==> src/rtl/read_channel_axi_burst.sv <==
// ---------------------------------------------------------------------------
// read_channel_axi_burst
//
// Cache line-fill read engine. On a miss, it fetches one whole cache line from
// backend memory as a single AXI4 INCR burst. Each beat is streamed to the line
// RAM together with its word index within the line.
//
// If any beat of the burst returns a non-OKAY response, the rest of the burst
// is drained and then re-issued to the same address, up to MAX_RETRY times.
// When the retries run out, read_error pulses for one cycle.
//
// Ports
//   ap_clk, reset            clock (rising edge); asynchronous active-high reset
//   replace_valid            miss request, only looked at while idle
//   replace_addr             line address (byte address bits above LINE_LSB)
//   replace                  busy: high whenever a fill is in progress
//   read_valid/addr/rdata    beat strobe, beat index in the line, beat data
//   read_error               one-cycle pulse: the fill failed after all retries
//   m_axi_ar*                AXI read-address channel (master side)
//   m_axi_r*                 AXI read-data channel (master side)
//
// The backend address must be at least as wide as the front-end address;
// the line address is zero-extended onto the AXI address bus.
// ---------------------------------------------------------------------------
module read_channel_axi_burst #(
    parameter int         CACHE_FRONTEND_ADDR_W = 32,
    parameter int         CACHE_FRONTEND_DATA_W = 32,
    parameter int         CACHE_WORD_OFF_W      = 3,
    parameter int         CACHE_BACKEND_ADDR_W  = 32,
    parameter int         CACHE_BACKEND_DATA_W  = 32,
    parameter int         CACHE_AXI_ID_W        = 1,
    parameter int         CACHE_AXI_ID          = 0,
    parameter logic [3:0] CACHE_AXI_CACHE_MODE  = 4'b0011,
    parameter int         CACHE_AXI_LEN_W       = 8,
    parameter int         MAX_RETRY             = 3,
    localparam int        BYTE_W   = $clog2(CACHE_BACKEND_DATA_W / 8),
    localparam int        BEATS    = (CACHE_FRONTEND_DATA_W << CACHE_WORD_OFF_W) / CACHE_BACKEND_DATA_W,
    localparam int        BEAT_W   = (BEATS > 1) ? $clog2(BEATS) : 1,
    localparam int        LINE_LSB = BYTE_W + $clog2(BEATS),
    localparam int        LINE_W   = CACHE_FRONTEND_ADDR_W - LINE_LSB
) (
    input  logic                            ap_clk,
    input  logic                            reset,
    // cache controller side
    input  logic                            replace_valid,
    input  logic [LINE_W-1:0]               replace_addr,
    output logic                            replace,
    output logic                            read_valid,
    output logic [BEAT_W-1:0]               read_addr,
    output logic [CACHE_BACKEND_DATA_W-1:0] read_rdata,
    output logic                            read_error,
    // AXI read-address channel
    output logic                            m_axi_arvalid,
    input  logic                            m_axi_arready,
    output logic [CACHE_BACKEND_ADDR_W-1:0] m_axi_araddr,
    output logic [CACHE_AXI_LEN_W-1:0]      m_axi_arlen,
    output logic [2:0]                      m_axi_arsize,
    output logic [1:0]                      m_axi_arburst,
    output logic [CACHE_AXI_ID_W-1:0]       m_axi_arid,
    output logic [3:0]                      m_axi_arcache,
    output logic                            m_axi_arlock,
    output logic [2:0]                      m_axi_arprot,
    output logic [3:0]                      m_axi_arqos,
    // AXI read-data channel
    input  logic                            m_axi_rvalid,
    output logic                            m_axi_rready,
    input  logic [CACHE_BACKEND_DATA_W-1:0] m_axi_rdata,
    input  logic [1:0]                      m_axi_rresp,
    input  logic                            m_axi_rlast
);

    localparam int RETRY_W = (MAX_RETRY > 0) ? $clog2(MAX_RETRY + 1) : 1;

    typedef enum logic [1:0] {
        S_IDLE = 2'd0,
        S_ADDR = 2'd1,
        S_DATA = 2'd2,
        S_DONE = 2'd3
    } state_t;

    state_t                            r_state;
    state_t                            w_state_next;
    logic   [LINE_W-1:0]               r_line;
    logic   [BEAT_W-1:0]               r_beat_cnt;
    logic   [RETRY_W-1:0]              r_retry_cnt;
    logic                              r_err;
    logic                              r_read_error;

    logic                              w_start;
    logic                              w_beat_fire;
    logic                              w_beat_err;
    logic                              w_resp_err;
    logic                              w_retry_ok;
    logic                              w_retry;
    logic                              w_fail;
    logic   [CACHE_BACKEND_ADDR_W-1:0] w_araddr;

    assign w_start    = (r_state == S_IDLE) && replace_valid;
    assign w_resp_err = (m_axi_rresp != 2'b00);
    // Error seen on this burst so far, including the beat currently presented.
    assign w_beat_err = r_err | w_resp_err;
    assign w_retry_ok = (r_retry_cnt < RETRY_W'(MAX_RETRY));

    // -----------------------------------------------------------------------
    // FSM: state register
    // -----------------------------------------------------------------------
    always_ff @(posedge ap_clk or posedge reset) begin
        if (reset) begin
            r_state <= S_IDLE;
        end else begin
            r_state <= w_state_next;
        end
    end

    // -----------------------------------------------------------------------
    // FSM: next state and per-cycle strobes
    // The end of a burst is decided by rlast alone, so a misbehaving slave
    // cannot leave the engine waiting on a beat counter.
    // -----------------------------------------------------------------------
    always_comb begin
        w_state_next = r_state;
        w_beat_fire  = 1'b0;
        w_retry      = 1'b0;
        w_fail       = 1'b0;
        case (r_state)
            S_IDLE: begin
                if (replace_valid) begin
                    w_state_next = S_ADDR;
                end
            end
            S_ADDR: begin
                if (m_axi_arready) begin
                    w_state_next = S_DATA;
                end
            end
            S_DATA: begin
                if (m_axi_rvalid) begin
                    w_beat_fire = 1'b1;
                    if (m_axi_rlast) begin
                        if (!w_beat_err) begin
                            w_state_next = S_DONE;
                        end else if (w_retry_ok) begin
                            w_state_next = S_ADDR;
                            w_retry      = 1'b1;
                        end else begin
                            w_state_next = S_DONE;
                            w_fail       = 1'b1;
                        end
                    end
                end
            end
            S_DONE: begin
                // One cycle to cover the line RAM write latency.
                w_state_next = S_IDLE;
            end
            default: begin
                w_state_next = S_IDLE;
            end
        endcase
    end

    // -----------------------------------------------------------------------
    // Burst bookkeeping: beat index, retry count, sticky error, failure pulse
    // -----------------------------------------------------------------------
    always_ff @(posedge ap_clk or posedge reset) begin
        if (reset) begin
            r_beat_cnt   <= '0;
            r_retry_cnt  <= '0;
            r_err        <= 1'b0;
            r_read_error <= 1'b0;
        end else begin
            r_read_error <= w_fail;
            if (w_start) begin
                r_beat_cnt  <= '0;
                r_retry_cnt <= '0;
                r_err       <= 1'b0;
            end else if (w_retry) begin
                r_beat_cnt  <= '0;
                r_retry_cnt <= r_retry_cnt + RETRY_W'(1);
                r_err       <= 1'b0;
            end else if (w_beat_fire) begin
                // Saturate so an over-long burst cannot wrap onto word 0.
                if (r_beat_cnt != BEAT_W'(BEATS - 1)) begin
                    r_beat_cnt <= r_beat_cnt + BEAT_W'(1);
                end
                if (w_resp_err) begin
                    r_err <= 1'b1;
                end
            end
        end
    end

    // Line address is captured on leaving IDLE and reused unchanged by retries.
    always_ff @(posedge ap_clk) begin
        if (w_start) begin
            r_line <= replace_addr;
        end
    end

    always_comb begin
        w_araddr                                       = '0;
        w_araddr[CACHE_FRONTEND_ADDR_W-1:LINE_LSB]     = r_line;
    end

    // -----------------------------------------------------------------------
    // Outputs
    // -----------------------------------------------------------------------
    assign replace       = (r_state != S_IDLE);
    // Once a beat errors, it and every later beat of the burst are withheld.
    assign read_valid    = (r_state == S_DATA) && m_axi_rvalid && !r_err && !w_resp_err;
    assign read_addr     = r_beat_cnt;
    assign read_rdata    = m_axi_rdata;
    assign read_error    = r_read_error;

    assign m_axi_arvalid = (r_state == S_ADDR);
    assign m_axi_araddr  = w_araddr;
    assign m_axi_arlen   = CACHE_AXI_LEN_W'(BEATS - 1);
    assign m_axi_arsize  = 3'(BYTE_W);
    assign m_axi_arburst = 2'b01;
    assign m_axi_arid    = CACHE_AXI_ID_W'(CACHE_AXI_ID);
    assign m_axi_arcache = CACHE_AXI_CACHE_MODE;
    assign m_axi_arlock  = 1'b0;
    assign m_axi_arprot  = 3'b000;
    assign m_axi_arqos   = 4'b0000;
    assign m_axi_rready  = (r_state == S_DATA);

endmodule

==> config.mk <==
export PLATFORM = ihp-sg13g2
export DESIGN_NAME = read_channel_axi_burst
export DESIGN_NICKNAME = d
export VERILOG_FILES = /design/src/rtl/read_channel_axi_burst.sv
export SDC_FILE = /design/constraint.sdc
export NUM_CORES = 1
export LEC_CHECK = 0
export ABC_CLOCK_PERIOD_IN_PS = 1820
export BUFFER_PORTS_ARGS = -buffer_cell sg13g2_buf_2
export CAP_MARGIN = 20
export CORE_MARGIN = 18
export CORE_UTILIZATION = 40
export CTS_BUF_LIST = sg13g2_buf_4 sg13g2_buf_8
export CTS_CLUSTER_DIAMETER = 50
export DETAILED_ROUTE_END_ITERATION = 10
export PLACE_DENSITY_LB_ADDON = 0.3
export SLEW_MARGIN = 10
export SYNTH_ARGS = -nofsm -noshare
export SYNTH_HDL_FRONTEND = slang
export SYNTH_SLANG_ARGS = --single-unit
export TNS_END_PERCENT = 5
==> constraint.sdc <==
create_clock -name ap_clk -period 1.82 [get_ports ap_clk]
set_input_delay 0.273 -clock ap_clk [delete_from_list [all_inputs] [get_ports ap_clk]]
set_output_delay 0.273 -clock ap_clk [all_outputs]
set_load 0.1 [all_outputs]
==> results of run 1 <==
sequential cells by signal, indices dropped and copies added (netlist names):
signal	cells
r_retry_cnt	2
r_err	1
r_line	27
r_state	2
read_error	1
read_addr	3
cell type report:
class / count / share of cell area (%)
clock inverter: 4 / 0.5581
inverter: 4 / 0.5581
tie: 58 / 10.79
clock buffer: 9 / 3.349
sequential: 36 / 45.21
multi-input combinational: 68 / 22.56
timing repair buffer: 74 / 16.98
metrics by stage:
step           power, W  utilization, %  setup slack, ns
2_1_floorplan  0.003566               -           0.5058
4_1_cts        0.004158           50.53           0.5798
3_5_place_dp   0.003789           48.55           0.7581
3_3_place_gp   0.003780           48.55           0.7698
5_1_grt        0.004279           50.53           0.5290
6_report       0.004122           50.53           0.5929
layout by cell type, fill, tap and decap left out:
| cell | Yosys | routed |
|---|---|---|
| nand3_1 | 1 | 1 |
| buf_1 | 63 | 5 |
| nand3b_1 | 2 | 2 |
| a22oi_1 | 2 | 2 |
| tielo | 1 | 24 |
| dfrbpq_1 | 36 | 36 |
| o21ai_1 | 5 | 5 |
| nand2_1 | 5 | 5 |
| nor3_1 | 2 | 2 |
| buf_4 | 1 | 9 |
| or2_1 | 1 | 1 |
| and2_1 | 5 | 5 |
| tiehi | 1 | 34 |
| nand2b_1 | 2 | 2 |
| nor2b_2 | 1 | 1 |
| a21o_1 | 1 | 1 |
| nand2_2 | 1 | 1 |
| inv_1 | 4 | 8 |
| nor2b_1 | 2 | 2 |
| a21oi_1 | 6 | 6 |
| and4_1 | 1 | 1 |
| mux2_1 | 27 | 27 |
| nor2_1 | 2 | 2 |
| or3_1 | 1 | 1 |
| nor2_2 | 1 | 1 |
| buf_2 | 1 | 69 |
worst max path at each step:
stage | endpoint
floorplan | read_valid
global placement | read_valid
detailed placement | read_valid
CTS | read_valid
global route | read_valid
finish | read_valid
cell families (layout without fill, tap and decap cells):
group | count (synthesis) | after routing | synth area share, %
multiplexers | 27 | 27 | 15.38
AO/OA/AOI/OAI | 14 | 14 | 4.214
other | 2 | 58 | 0.4559
AND/OR/NAND/NOR | 27 | 27 | 8.034
buffers and inverters | 70 | 91 | 16.52
flip-flops | 36 | 36 | 55.39
per-layer routing:
layer / global-route usage [%] / vias up
Metal5: 0 / -
Metal3: 9.083 / 8
Metal2: 12.80 / 459
Metal4: 0.03011 / 0
Metal1: - / 640
power breakdown:
part	internal (W)	switching (W)
logic	0.000482	0.00158
registers	0.00156	0.000132
clock network	0.000187	0.000177
total	0.00223	0.00189
critical path: cells and delay by family, from the launching register on:
kind | cells | cell delay (ns)
AND/OR/NAND/NOR | 2 | 0.26
flip-flops | 1 | 0.25
buffers and inverters | 1 | 0.22
==> flow_metrics.tcl, run 1 <==
set metrics [dict create \
    cts_tree "built" \
    synthFlopType "dfrbpq_1" \
    hold_path_end "r_state[0]" \
    synth_top_area_share_pct 55.39 \
    holdBufCountCts 0 \
    critPathSlowestCell "dfrbpq_1" \
    grt_max_degree 9 \
    cts_resized 0 \
    layout.nets 318 \
    numCtsBuffers 9 \
    r2r_start "r_state[0]" \
    grt_pass1_wl_um 8690 \
    tightest_slew_ns 0.2355 \
    ys_warn_count 1 \
    synth_area_mm2 0.003184 \
    drt_iter0_drc 42 \
    setup_viol 0 \
    die_h_um 125.2 \
    drc_errors 0 \
    crit_chain "nand3b_1 -> nor2_1 -> buf_2" \
    multi_input_area_um2 880.0 \
    finClkSkew_ns 0.003900 \
    max_freq_ghz 0.8150 \
    antenna_found_initial 0 \
    path_clk_slew_ns 0.04 \
    via_per_inst 4.375 \
    maxUsedRoutingLayer "Metal4" \
    post-route-period-util_pct 67.42 \
    rr_worst_depth 4 \
    hold_path_class "primary input to flip-flop" \
    synthTopCellsByArea "dfrbpq_1 55%, mux2_1 15%, buf_1 14%, a21oi_1 1.7%, and2_1 1.4%" \
    clock-root-buffer "buf_4" \
    rrSetupSlack_ns 0.81 \
    cts_setup_buffers 0 \
    crit_start "r_state[0]" \
    coreArea_mm2 0.007720 \
    setup-tns-final_ns 0 \
    drive_gt1_share_pct 32.02 \
    peakVddDrop_mv 4.433 \
    stdcell_count 253 \
    place_area_mm2 0.003749 \
    hold_viol 0 \
    nWellTaps 0 \
    cts_sinks 36 \
    cp.required_ns 1.55 \
    crit_path_max_fanout 8 \
    first_pass_iters 4 \
    diodes 0 \
    min_from "m_axi_rlast" \
    sequential_cell_area_mm2 0.001764 \
    area_delta_synth_final_pct 22.51 \
    syn_avg_cell_area_um2 18.09 \
    yosys.area.top_type "dfrbpq_1" \
    metal4_length_um 18 \
    dp_hpwl_um 5155 \
    rsz0062_at_grt "no" \
    metal2_length_um 3206 \
    postRouteAntennaNets 0 \
    wl_metal3_um 2934 \
    min_period_ns 1.227 \
    worstPathArrival_ns 0.95 \
    overflow 0 \
    ys_ff_latch 36 \
    io_pins 165 \
    grt_pass1_vias 1230 \
    gp_congestion 0.5299 \
    start_kind "flip-flop" \
    endpoint_kind "primary output" \
    finalMaxSlewViolations 0 \
    synth.most_common_cell "buf_1" \
    die-area_mm2 0.01568 \
    yosysSeqAreaShare_pct 55.39 \
    outcome "finished clean" \
    track_usage_pct 5.368 \
    placementRows 23 \
    maxSlewHeadroom_pct 90.61 \
    min_path_cells 3 \
    synth_cell_types 27 \
    maxCapViolations 0 \
    drv_fanout 0 \
    die_w_um 125.2 \
    max_stage_delay_ns 0.25 \
    p_leak_nw 257.2 \
    wl_um 6159 \
    synth_common_cells "63 x buf_1, 36 x dfrbpq_1, 27 x mux2_1" \
    dp.cells 240 \
    clk_latency_ns 0.22 \
    initial_utilization_pct 41.25 \
    critPathKind "flip-flop to primary output" \
    vias 1107 \
    r2r-end "r_line[16]" \
    h-tree-depth 3 \
    hold-worst-slack_ns 0.2297 \
    final_cell_area_mm2 0.003901 \
    clock_path_buffers 2 \
    cellPowerDensity_mw_per_mm2 1057 \
    synth_cells 176 \
    wire_per_inst_um 24.34 \
    io_buffer_count 69 \
    nFillCells 461 \
]
No activity file was read; power rests on OpenSTA's default activity.
==> inputs of run 2 (changes only) <==
--- a/config.mk
+++ b/config.mk
@@ -5,11 +5,11 @@
 export SDC_FILE = /design/constraint.sdc
 export NUM_CORES = 1
 export LEC_CHECK = 0
-export ABC_CLOCK_PERIOD_IN_PS = 1820
+export ABC_CLOCK_PERIOD_IN_PS = 1100
 export BUFFER_PORTS_ARGS = -buffer_cell sg13g2_buf_2
 export CAP_MARGIN = 20
 export CORE_MARGIN = 18
-export CORE_UTILIZATION = 40
+export CORE_UTILIZATION = 37
 export CTS_BUF_LIST = sg13g2_buf_4 sg13g2_buf_8
 export CTS_CLUSTER_DIAMETER = 50
 export DETAILED_ROUTE_END_ITERATION = 10
==> constraint.sdc (replaced) <==
create_clock -name ap_clk -period 1.1 [get_ports ap_clk]
set_input_delay 0.165 -clock ap_clk [delete_from_list [all_inputs] [get_ports ap_clk]]
set_output_delay 0.165 -clock ap_clk [all_outputs]
set_load 0.1 [all_outputs]
==> flow_metrics.tcl, run 2 (synthesis results as in run 1) <==
set metrics [dict create \
    critPathKind "flip-flop to primary output" \
    grt_pass1_wl_um 8596 \
    outcome "finished clean" \
    maxUsedRoutingLayer "Metal4" \
    finClkSkew_ns 0.003718 \
    dp.cells 241 \
    setup-tns-final_ns 0 \
    cellPowerDensity_mw_per_mm2 1734 \
    largest_reg_flops 27 \
    initial_utilization_pct 38.09 \
    h-tree-depth 3 \
    start_kind "flip-flop" \
    metal4_length_um 52 \
    multi_input_area_um2 883.6 \
    antenna_found_initial 0 \
    io_buffer_count 69 \
    worstPathArrival_ns 0.85 \
    clock_path_buffers 2 \
    hold_viol 0 \
    p_leak_nw 294.4 \
    die-area_mm2 0.01658 \
    hold_path_class "primary input to flip-flop" \
    clock-root-buffer "buf_4" \
    drt_iter0_drc 35 \
    crit_path_max_fanout 7 \
    area_delta_synth_final_pct 24.62 \
    clk_latency_ns 0.22 \
    maxCapViolations 0 \
    max_freq_ghz 0.9887 \
    stdcell_count 255 \
    drv_fanout 0 \
    wl_um 5933 \
    overflow 0 \
    setup_viol 0 \
    sequential_cell_area_mm2 0.001767 \
    metal2_length_um 3201 \
    dp_hpwl_um 4837 \
    tightest_slew_ns 0.2202 \
    nWellTaps 0 \
    via_per_inst 4.427 \
    coreArea_mm2 0.008361 \
    numCtsBuffers 9 \
    layout_common_cells "68 x buf_2, 34 x tiehi, 34 x dfrbpq_1" \
    grt_max_degree 9 \
    max_stage_delay_ns 0.24 \
    top_register "r_line" \
    crit_chain "nor2b_2 -> buf_2" \
    layout.nets 320 \
    nFillCells 506 \
    rsz0062_at_grt "no" \
    gp_congestion 0.5260 \
    path_clk_slew_ns 0.04 \
    drc_errors 0 \
    placementRows 24 \
    first_pass_iters 4 \
    io_pins 165 \
    cp_num_cells 2 \
    cts_tree "built" \
    rr_worst_depth 4 \
    finalMaxSlewViolations 0 \
    vias 1129 \
    cp_num_buf_inv 1 \
    crit_family "buffers and inverters" \
    maxSlewHeadroom_pct 91.22 \
    wl_metal3_um 2679 \
    holdBufCountCts 0 \
    diodes 0 \
    peakVddDrop_mv 10.42 \
    cts_sinks 36 \
    track_usage_pct 5.009 \
    critPathSlowestCell "buf_2" \
    postRouteAntennaNets 0 \
    endpoint_kind "primary output" \
    grt_pass1_vias 1275 \
    drive_gt1_share_pct 34.12 \
    wire_per_inst_um 23.27 \
    power_w 0.006881 \
    min_path_cells 2 \
    cp.required_ns 0.94 \
    hold-worst-slack_ns 0.1295 \
    final_cell_area_mm2 0.003968 \
    min_period_ns 1.011 \
    final_common_cell "buf_2" \
    die_w_um 128.8 \
    post-route-period-util_pct 91.95 \
    die_h_um 128.8 \
    place_area_mm2 0.003792 \
]
## run 2: final timing paths
path	slack (ns)	from	end
max	0.09	r_state[1]	m_axi_rready
min	0.13	replace_addr[0]	r_line[0]
max reg2reg	0.19	r_state[1]	r_line[6]
min reg2reg	0.30	r_err	r_err
max in group asynchronous	0.65	reset	read_addr[0]
min in group asynchronous	0.32	reset	read_error
## run 2: cell type report
| type | instances | share of cell area [%] |
|---|---|---|
| Clock buffer | 9 | 3.292 |
| Clock inverter | 4 | 0.5487 |
| Inverter | 4 | 0.5487 |
| Multi-Input combinational cell | 68 | 22.27 |
| Sequential cell | 36 | 44.54 |
| Tie cell | 58 | 10.61 |
| Timing Repair Buffer | 76 | 18.20 |
## run 2: where the power goes
part,internal [W],switching (W)
combinational,0.000843,0.00261
sequential,0.00259,0.000217
clock,0.000310,0.000303
total,0.00375,0.00313
## run 2: through the flow
step	utilization, %	worst slack, ns
after floorplan	-	-0.06055
after global placement	45.36	0.1662
after detailed placement	45.36	0.1583
after CTS	47.33	0.01881
after global routing	47.46	0.01204
final	47.46	0.08853
## run 2: what timing repair did
action	4_1_cts	5_1_grt
setup buffers	1	0
endpoints found under the setup margin	1	1
resized for setup	1	2
## run 2: routing by layer
metal | global-route usage, % | up-vias
Metal1 | - | 648
Metal2 | 12.34 | 466
Metal3 | 8.054 | 15
Metal4 | 0.1452 | 0
Metal5 | 0 | -
